==> src/rtl/subtractor_pkg.sv <==
// rtl/subtractor_pkg.sv - shared types for the bit-serial subtractor
package subtractor_pkg;

  typedef enum logic [1:0] {IDLE, SHIFT, DONE} sub_state_t;

endpackage

==> src/rtl/full_subtractor.sv <==
// rtl/full_subtractor.sv - combinational one-bit full subtractor cell
module full_subtractor (
  input  logic a,
  input  logic b,
  input  logic bin,
  output logic d,
  output logic bout
);

  assign d    = a ^ b ^ bin;
  assign bout = (~a & b) | (~(a ^ b) & bin);

endmodule

==> src/rtl/serial_subtractor.sv <==
// rtl/serial_subtractor.sv - LSB-first bit-serial d = a - b with start/busy/done handshake
module serial_subtractor
  import subtractor_pkg::*;
#(
  parameter int WIDTH = 8
) (
  input  logic             clk,
  input  logic             reset,
  input  logic             start,
  input  logic [WIDTH-1:0] a,
  input  logic [WIDTH-1:0] b,
  output logic             busy,
  output logic             done,
  output logic [WIDTH-1:0] d,
  output logic             bout
);

  localparam int CW = $clog2(WIDTH + 1);

  sub_state_t       r_state;
  logic [WIDTH-1:0] r_ra;
  logic [WIDTH-1:0] r_rb;
  logic [WIDTH-1:0] r_rd;
  logic             r_br;
  logic [CW-1:0]    r_cnt;
  logic             r_busy;
  logic             r_done;
  logic [WIDTH-1:0] r_d;
  logic             r_bout;

  logic             w_d;
  logic             w_bout;
  logic [WIDTH-1:0] w_rd_next;

  full_subtractor u_cell (
    .a    (r_ra[0]),
    .b    (r_rb[0]),
    .bin  (r_br),
    .d    (w_d),
    .bout (w_bout)
  );

  // New difference bit enters at the MSB; written as a shift so WIDTH=1 needs no slice.
  assign w_rd_next = (r_rd >> 1) | (WIDTH'(w_d) << (WIDTH - 1));

  always_ff @(posedge clk or posedge reset) begin
    if (reset) begin
      r_state <= IDLE;
      r_ra    <= '0;
      r_rb    <= '0;
      r_rd    <= '0;
      r_br    <= 1'b0;
      r_cnt   <= '0;
      r_busy  <= 1'b0;
      r_done  <= 1'b0;
      r_d     <= '0;
      r_bout  <= 1'b0;
    end else begin
      case (r_state)
        IDLE: begin
          r_done <= 1'b0;
          if (start) begin
            r_ra    <= a;
            r_rb    <= b;
            r_rd    <= '0;
            r_br    <= 1'b0;
            r_cnt   <= '0;
            r_busy  <= 1'b1;
            r_state <= SHIFT;
          end
        end
        SHIFT: begin
          r_ra  <= r_ra >> 1;
          r_rb  <= r_rb >> 1;
          r_rd  <= w_rd_next;
          r_br  <= w_bout;
          r_cnt <= r_cnt + CW'(1);
          // Last bit: publish result including this edge's difference and borrow.
          if (r_cnt == CW'(WIDTH - 1)) begin
            r_d     <= w_rd_next;
            r_bout  <= w_bout;
            r_busy  <= 1'b0;
            r_done  <= 1'b1;
            r_state <= DONE;
          end
        end
        DONE: begin
          r_done  <= 1'b0;
          r_state <= IDLE;
        end
        default: begin
          r_busy  <= 1'b0;
          r_done  <= 1'b0;
          r_state <= IDLE;
        end
      endcase
    end
  end

  assign busy = r_busy;
  assign done = r_done;
  assign d    = r_d;
  assign bout = r_bout;

endmodule

==> config.mk <==
export PLATFORM = ihp-sg13g2
export DESIGN_NAME = serial_subtractor
export DESIGN_NICKNAME = d
export VERILOG_FILES = /design/src/rtl/subtractor_pkg.sv /design/src/rtl/full_subtractor.sv /design/src/rtl/serial_subtractor.sv
export SDC_FILE = /design/constraint.sdc
export NUM_CORES = 1
export LEC_CHECK = 0
export BUFFER_PORTS_ARGS = -buffer_cell sg13g2_buf_2
export CAP_MARGIN = 15
export CORE_MARGIN = 20
export CORE_UTILIZATION = 49
export CTS_BUF_LIST = sg13g2_buf_8
export CTS_CLUSTER_SIZE = 4
export DETAILED_ROUTE_END_ITERATION = 8
export PLACE_DENSITY = 0.79
export SETUP_SLACK_MARGIN = 0.3
export SYNTH_ARGS = -nofsm -noshare
export SYNTH_HDL_FRONTEND = slang
export SYNTH_SLANG_ARGS = --single-unit
==> constraint.sdc <==
create_clock -name clk -period 1.3 [get_ports clk]
set_input_delay 0.065 -clock clk [delete_from_list [all_inputs] [get_ports clk]]
set_output_delay 0.065 -clock clk [all_outputs]
set_load 0.01 [all_outputs]
==> flow_summary.json, run 1 <==
{
  "status": "finished clean",
  "whs_ns": 0.119,
  "grt_pass1_vias": 1346,
  "cts_max_path_buffers": 2,
  "synth_top_area_share_pct": 58.6,
  "finalHoldViolCount": 0,
  "arrival_ns": 1.01,
  "required_ns": 1.35,
  "place_hpwl_um": 4170,
  "firstDrtPassIters": 4,
  "wire_per_inst_um": 27.5,
  "tightest_slew_ns": 0.267,
  "reg2reg_to": "d[4]$_DFFE_PP0P_",
  "metal2_usage_pct": 14.4,
  "p_int_uw": 3820,
  "rsz0062_at_grt": "false",
  "fin_skew_ns": 0.00159,
  "end_kind": "register",
  "max_slew_margin_pct": 89.4,
  "holdPathStages": 3,
  "final_layout_size_suffix_gt1_share_pct": 24.5,
  "grt-ovfl-total": 0,
  "final_core_util_pct": 60.6,
  "htreeDepth": 3,
  "cts.root.buffer_cell": "buf_8",
  "die_area_um2": 15300,
  "drt-initial-drc-count": 42,
  "switching_share_pct": 22.1,
  "clk_latency_ns": 0.17,
  "yosysWarnings": 1,
  "min_path_type": "in -> reg",
  "power_frac_comb_pct": 27.0,
  "syn_inst": 147,
  "p_seq_share_pct": 55.4,
  "grt_max_degree": 9,
  "nets": 218,
  "r2r_slack_ns": 0.35,
  "wl_um": 5600,
  "die_y_um": 124,
  "antenna_left": 0,
  "slew_violations": 0,
  "top_usage_layer": "Metal2",
  "worst-setup-path-type": "reg -> reg",
  "dr_total_vias": 1242,
  "seq_area_frac_synth_pct": 58.6,
  "tritoncts": "done",
  "syn_to_final_growth_pct": 16.6,
  "period_needed_ns": 0.955,
  "cellLeakagePower_uw": 0.186,
  "hp-start": "a[7]",
  "die_w_um": 124,
  "ys_ff_latch": 41,
  "finalWeightedCongestion": 0.502,
  "dpl_worst_slack_ns": 0.197,
  "grt_antenna_before_repair": 0,
  "core_area_um2": 6590,
  "use_metal3_pct": 7.65,
  "num_rows": 21,
  "drv_cap": 0,
  "design_area_um2": 4000,
  "r2r-start": "r_state[1]$_DFFE_PP0P_",
  "fin_tns_setup_ns": 0,
  "cts.sinks": 41,
  "r2r_cells": 4,
  "yosys.area.top_type": "dfrbpq_1",
  "min_to": "r_ra[7]$_DFFE_PP0P_",
  "clkPwrFrac_pct": 17.5,
  "avgSynthCellArea_um2": 23.3,
  "num_io_pins": 30,
  "cts_inserted_buffers": 9,
  "diodes": 0,
  "cts.clk_slew.worst_paths_ns": 0.03,
  "critical_path_peak_fanout": 6,
  "p_switching_uw": 1080,
  "yosys-top-cells-area": "dfrbpq_1 (59%), mux2_1 (21%), o21ai_1 (3.4%)",
  "place_area_um2": 3670,
  "setup_slack_ns": 0.345,
  "use_metal4_pct": 0,
  "fmax_ghz": 1.05,
  "setup_viol": 0,
  "grt_pass1_wl_um": 8880,
  "start_kind": "register",
  "grt_usage_pct": 5.30,
  "powerDensity_nw_per_um2": 1230,
  "routed_via_density": 6.09,
  "drc": 0,
  "io_buffers": 29,
  "drv_fanout": 0,
  "tap_cells": 0,
  "peakVddDrop_uv": 8100,
  "fin_crit_sh_pct": 73.4,
  "synth_nets": 166,
  "start_util_pct": 52.0,
  "synth_area_um2": 3430,
  "synth_cell_types": 21
}
power groups by stage:
stage / combinational [µW] / sequential (µW) / clock [µW]
2_1_floorplan: 1040 / 2680 / 0
3_3_place_gp: 1220 / 2700 / 0
3_5_place_dp: 1270 / 2730 / 0
4_1_cts: 1300 / 2720 / 871
5_1_grt: 1450 / 2760 / 919
6_report: 1320 / 2720 / 858
stage by stage:
stage | cells | power (µW)
floorplan | 147 | 3720
global placement | 183 | 3920
detailed placement | 183 | 4000
CTS | 200 | 4890
global route | 204 | 5140
finish | 204 | 4900
critical path: stages, from the launching register on:
cell	delay [ns]
dfrbpq_1	0.21
nand2b_2	0.16
nor3_2	0.16
buf_2	0.13
mux2_1	0.17
kinds of logic after synthesis:
family	synth area share, %
DFF	58.6
xor gates and xnor gates	0.847
muxes	21.2
and+or+nand+nor	7.15
buffers and inverters	4.50
AOI/OAI and AO/OA	7.73
layout make-up:
type,instances,area (µm²)
fillers,347,2590
flip-flops and latches,41,2010
multi-input cells,94,1270
repair buffers,48,439
clock buffers,9,212
clock inverters,7,38.1
inverters,5,27.2
layout by cell type (no fill, tap or decap), types with 2 or more instances in the layout:
cell,n
buf_2,33
a21oi_1,4
a22oi_1,2
nand3b_1,2
buf_8,10
buf_1,12
mux2_1,40
o21ai_1,13
buf_4,2
a21o_1,7
nor2_1,2
xnor2_1,2
dfrbpq_2,2
and2_1,7
dfrbpq_1,39
nand2_1,3
inv_1,12
nand3_1,2
nor2b_1,4
nand2b_1,2
metal layers:
metal	routed length, µm	up-vias
Metal1	-	658
Metal2	3270	566
Metal3	2220	18
Metal4	113	0
Metal5	0	-
registers in the layout, indices dropped and copies added (netlist names):
register and flops:
r_rb 8, r_ra 8, done 1, bout 1
r_br 1, busy 1, d 8, r_state 2
r_cnt 4, r_rd 7
cells in the mapped netlist (all sizes together):
master	n
dfrbpq	41
a21oi	4
nand3b	2
a21o	7
nor2b	4
mux2	40
xnor2	2
nor3	1
nand2	4
or2	1
buf	7
nand3	2
nand2b	3
o21ai	13
nor2	2
a22oi	2
inv	5
and2	7
worst max path at each step:
| stage | endpoint | depth (start not counted) | from | slack [ns] |
|---|---|---|---|---|
| 2_1_floorplan | bout$_DFFE_PP0P_ | 1 | reset | 0.31 |
| 3_3_place_gp | r_ra[5]$_DFFE_PP0P_ | 4 | r_state[0]$_DFFE_PP0P_ | 0.26 |
| 3_5_place_dp | r_ra[4]$_DFFE_PP0P_ | 4 | r_state[0]$_DFFE_PP0P_ | 0.20 |
| 4_1_cts | r_ra[4]$_DFFE_PP0P_ | 4 | r_state[0]$_DFFE_PP0P_ | 0.30 |
| 5_1_grt | d[4]$_DFFE_PP0P_ | 4 | r_state[1]$_DFFE_PP0P_ | 0.28 |
| 6_report | d[4]$_DFFE_PP0P_ | 4 | r_state[1]$_DFFE_PP0P_ | 0.35 |
repair_timing:
| item | 4_1_cts | 5_1_grt |
|---|---|---|
| hold buffers | 0 | 0 |
| setup endpoints to repair | 29 | 29 |
| resized for setup | 4 | 7 |
| setup buffers | 1 | 4 |
| pin swaps | 1 | 2 |
Power figures use the tool's default switching activity.
==> run 2, diff against run 1 <==
- clock period: 1.3 -> 1 ns (I/O delays scaled with it)
==> run 2 against run 1 <==
Compared with the run above:
- clock power rose by 32%
- fmax rose by 6.6%
- design area rose by 8.3%
- register-to-register slack got worse by 0.24 ns
- via count rose by 8.7%
- critical path depth rose by 2
==> flow_summary.json, run 2 (same netlist as run 1, synthesis figures left out) <==
{
  "status": "finished clean",
  "end_kind": "register",
  "grt_pass1_wl_um": 9190,
  "antenna_left": 0,
  "grt_usage_pct": 5.46,
  "slew_violations": 0,
  "r2r_slack_ns": 0.10,
  "peakVddDrop_uv": 10600,
  "place_inst": 190,
  "die_y_um": 124,
  "finalNonFillerCells": 213,
  "grt_max_degree": 9,
  "dr_total_vias": 1350,
  "drc": 0,
  "cts.clk_slew.worst_paths_ns": 0.03,
  "final_layout_size_suffix_gt1_share_pct": 34.3,
  "critical_path_peak_fanout": 7,
  "grt-ovfl-total": 0,
  "fmax_ghz": 1.12,
  "setup_viol": 0,
  "fin_crit_sh_pct": 89.6,
  "cts_inserted_buffers": 9,
  "grt_pass1_vias": 1392,
  "cts_max_path_buffers": 2,
  "powerDensity_nw_per_um2": 1580,
  "syn_to_final_growth_pct": 26.3,
  "start_kind": "register",
  "min_path_type": "in -> reg",
  "drv_fanout": 0,
  "tritoncts": "done",
  "drt-initial-drc-count": 53,
  "wl_um": 6350,
  "routed_via_density": 6.34,
  "fillers": 290,
  "cellLeakagePower_uw": 0.183,
  "route.metal3.wl_um": 2490,
  "layout_commonest_cell": "mux2_1",
  "io_buffers": 29,
  "r2r_cells": 6,
  "finalWeightedCongestion": 0.512,
  "tap_cells": 0,
  "fin_tns_setup_ns": 0,
  "grt_antenna_before_repair": 0,
  "clk_latency_ns": 0.17,
  "metal2_length_um": 3690,
  "drv_cap": 0,
  "whs_ns": 0.112,
  "tightest_slew_ns": 0.237,
  "finalHoldViolCount": 0,
  "crit_top_cell": "buf_8",
  "r2r-start": "r_state[1]$_DFFE_PP0P_",
  "num_io_pins": 30,
  "layout_common_cells": "mux2_1 (40), dfrbpq_1 (37), buf_2 (35)",
  "nets": 227,
  "max_slew_margin_pct": 90.6,
  "wire_per_inst_um": 29.8,
  "path_cells": "buf_8 > buf_16 > inv_8 > nand2_2 > buf_8 > mux2_1",
  "final_core_util_pct": 65.7,
  "crit_start": "r_state[1]$_DFFE_PP0P_",
  "fin_skew_ns": 0.00716,
  "worst-setup-path-type": "reg -> reg",
  "core_area_um2": 6590,
  "place_hpwl_um": 4220,
  "reg2reg_to": "r_rb[6]$_DFFE_PP0P_",
  "cts.root.buffer_cell": "buf_8",
  "diodes": 0,
  "cts.sinks": 41,
  "firstDrtPassIters": 4,
  "crit_end": "r_rb[6]$_DFFE_PP0P_",
  "die_w_um": 124,
  "arrival_ns": 0.94,
  "start_util_pct": 52.0,
  "period_needed_ns": 0.896,
  "required_ns": 1.04,
  "die_area_um2": 15300,
  "crit_slowest_cell": "dfrbpq_2",
  "holdBufCountCts": 0,
  "metal4WireLength_um": 168,
  "max_stage_delay_ns": 0.19,
  "htreeDepth": 3,
  "rsz0062_at_grt": "true",
  "num_rows": 21
}
==> run 2: final cells by class <==
class                      instances  area, µm²  area share [%]
timing repair buffer              57        724            16.7
clock inverter                     7       38.1           0.880
clock buffer                       9        212            4.90
sequential                        41       2020            46.6
multi-input combinational         94       1300            30.0
inverter                           5       41.7           0.964
==> run 2: where the power goes <==
part / internal, µW / total, µW / switching [µW]
combinational: 1340 / 2180 / 841
sequential: 3230 / 3510 / 279
clock: 682 / 1130 / 452
==> run 2: worst min-delay path by stage <==
stage	slack (ns)	from	depth (start not counted)	to
2_1_floorplan	0.20	a[7]	2	r_ra[7]$_DFFE_PP0P_
3_3_place_gp	0.28	a[7]	3	r_ra[7]$_DFFE_PP0P_
3_5_place_dp	0.29	done$_DFFE_PP0P_	2	done$_DFFE_PP0P_
4_1_cts	0.11	a[7]	3	r_ra[7]$_DFFE_PP0P_
5_1_grt	0.13	a[7]	3	r_ra[7]$_DFFE_PP0P_
6_report	0.11	a[7]	3	r_ra[7]$_DFFE_PP0P_
==> run 2: stage by stage <==
step / cell area (µm²) / power [µW] / worst slack (ns)
floorplan: 3460 / 4870 / 0.110
global placement: 3770 / 5200 / 0.127
detailed placement: 3770 / 5280 / 0.0702
CTS: 4120 / 6540 / 0.150
global route: 4330 / 7110 / 0.0790
finish: 4330 / 6820 / 0.104
==> run 2: repair_timing <==
item / CTS / global route
setup buffers: 3 / 4
pin swaps: 4 / 7
resized for setup: 23 / 20
setup endpoints to repair: 40 / 41
==> run 2: routing by layer <==
metal	vias up	track usage (%)	share of wire, %
Metal5	-	0	0
Metal2	646	14.7	58
Metal1	672	-	-
Metal3	32	7.97	39
Metal4	0	0	2.6
==> run 2: worst max-delay path, delay by kind of cell (launching register included) <==
family / cells / cell delay [ns]
buf+inv: 4 / 0.31
flops: 1 / 0.19
mux: 1 / 0.15
simple gates: 1 / 0.12
==> run 3, diff against run 2 <==
- clock period: 1 -> 0.9 ns (I/O delays scaled with it)
==> run 3 against run 2 <==
Compared with the run above:
- the flow now finishes with violations (negative setup slack)
- worst hold slack got worse by 0.013 ns
- die area did not move
- worst setup slack worse by 0.12 ns
- global-route usage grew 0.13 points
- count of clock-buffer cells in the layout is the same
- largest power group unchanged
- sequential power increased by 11%
- sequential share of layout area is 2.0 points lower
- cell count rose by 8.5%
- routed wire length rose by 0.72%
- fmax shrank 1.8%
- clock skew decreased by 0.0034 ns
- clock power increased by 9.7%
==> flow_summary.json, run 3 (same netlist as run 1, synthesis figures left out) <==
{
  "status": "finished with violations",
  "violations": "negative setup slack",
  "wire_per_inst_um": 27.7,
  "tap_cells": 0,
  "slew_violations": 0,
  "grt_pass1_wl_um": 9320,
  "fin_skew_ns": 0.00374,
  "holdBufCountCts": 0,
  "htreeDepth": 3,
  "num_io_pins": 30,
  "layout_common_cells": "mux2_1 (40), dfrbpq_1 (39), buf_2 (37)",
  "cts_max_path_buffers": 2,
  "worst-setup-path-type": "reg -> reg",
  "clk_latency_ns": 0.17,
  "start_util_pct": 52.0,
  "dr_total_vias": 1387,
  "grt_pass1_vias": 1436,
  "finalWeightedCongestion": 0.513,
  "die_area_um2": 15300,
  "syn_to_final_growth_pct": 31.7,
  "grt_max_degree": 9,
  "io_buffers": 29,
  "setup_slack_ns": -0.0126,
  "design_area_um2": 4510,
  "r2r_cells": 4,
  "end_kind": "register",
  "route.metal3.wl_um": 2490,
  "wl_um": 6390,
  "firstDrtPassIters": 4,
  "drv_fanout": 0,
  "layout_commonest_cell": "mux2_1",
  "max_stage_delay_ns": 0.19,
  "reg2reg_to": "d[6]$_DFFE_PP0P_",
  "drv_cap": 0,
  "die_w_um": 124,
  "place_area_um2": 3820,
  "max_slew_margin_pct": 91.2,
  "crit_end": "d[6]$_DFFE_PP0P_",
  "cellLeakagePower_uw": 0.176,
  "maxUsedRoutingLayer": "Metal4",
  "total_power_uw": 7720,
  "cts.sinks": 41,
  "rsz0062_at_grt": "true",
  "min_path_type": "in -> reg",
  "nets": 245,
  "finalHoldViolCount": 0,
  "cts_inserted_buffers": 9,
  "arrival_ns": 0.96,
  "fin_tns_setup_ns": -0.0712,
  "r2r-start": "r_state[1]$_DFFE_PP0P_",
  "holdPathStages": 3,
  "cp_top_family": "simple AND/OR/NAND/NOR gates",
  "tritoncts": "done",
  "peakVddDrop_uv": 14300,
  "final_layout_size_suffix_gt1_share_pct": 32.5,
  "setup_viol": 9,
  "diodes": 0,
  "cts.clk_slew.worst_paths_ns": 0.03,
  "drc": 0,
  "powerDensity_nw_per_um2": 1710,
  "place_hpwl_um": 4180,
  "drt-initial-drc-count": 79,
  "r2r_slack_ns": -0.01,
  "crit_slowest_cell": "dfrbpq_2",
  "fin_crit_sh_pct": 101,
  "fmax_ghz": 1.10,
  "path_depth": 4,
  "num_rows": 21,
  "tightest_slew_ns": 0.220,
  "critPathBufInv": 1,
  "grt_antenna_before_repair": 0,
  "path_cells": "nand2b_2 > nor3_2 > buf_8 > mux2_1",
  "metal2_length_um": 3710,
  "start_kind": "register",
  "die_y_um": 124,
  "grt-ovfl-total": 0,
  "critical_path_peak_fanout": 7,
  "crit_start": "r_state[1]$_DFFE_PP0P_",
  "cts.root.buffer_cell": "buf_8",
  "core_area_um2": 6590,
  "required_ns": 0.95,
  "period_needed_ns": 0.913,
  "routed_via_density": 6.00,
  "antenna_left": 0,
  "grt_usage_pct": 5.59,
  "metal4WireLength_um": 194
}
run 3: cell type report:
class                      instances  area (µm²)
clock buffer                       9         212
clock inverter                     7        38.1
fill                             268        2080
inverter                           5        41.7
multi-input combinational         94        1300
sequential                        41        2010
timing repair buffer              75         913
run 3: through the flow:
stage	worst slack [ns]	hold WS [ns]	instances	utilization [%]
floorplan	0.0104	0.193	147	-
global placement	0.00486	0.269	196	58.0
detailed placement	-0.0223	0.271	196	58.0
CTS	0.00238	0.0892	222	65.0
global route	-0.0468	0.0934	231	68.5
finish	-0.0126	0.0986	231	68.5
run 3: worst reg2reg max path: cells and delay by family (launching register included):
kind / cells / stage delay, ns
buffers and inverters: 1 / 0.13
multiplexers: 1 / 0.16
AND/OR/NAND/NOR: 2 / 0.30
flip-flops: 1 / 0.19
run 3: power by group:
part,switching (µW),total [µW],internal [µW]
sequential,311,3890,3580
combinational,954,2590,1630
clock,484,1240,757
run 3: how the worst min path moves through the flow:
stage                     start                   to  slack [ns]
after global placement     a[7]  r_ra[7]$_DFFE_PP0P_        0.27
after floorplan            a[7]  r_ra[7]$_DFFE_PP0P_        0.19
final                      b[7]  r_rb[7]$_DFFE_PP0P_         0.1
after global routing       b[7]  r_rb[7]$_DFFE_PP0P_        0.09
after detailed placement   b[7]  r_rb[7]$_DFFE_PP0P_        0.27
after CTS                  b[7]  r_rb[7]$_DFFE_PP0P_        0.09
run 3: repair_timing:
| action | in CTS | in global routing |
|---|---|---|
| setup buffers | 10 | 9 |
| setup endpoints to repair | 41 | 41 |
| gates resized for setup | 27 | 16 |
| pin swaps | 6 | 6 |
run 3: layer usage:
layer | global-route usage [%] | up-vias
Metal2 | 15.2 | 646
Metal3 | 8.04 | 26
Metal1 | - | 715
Metal4 | 0 | 0
Metal5 | 0 | -
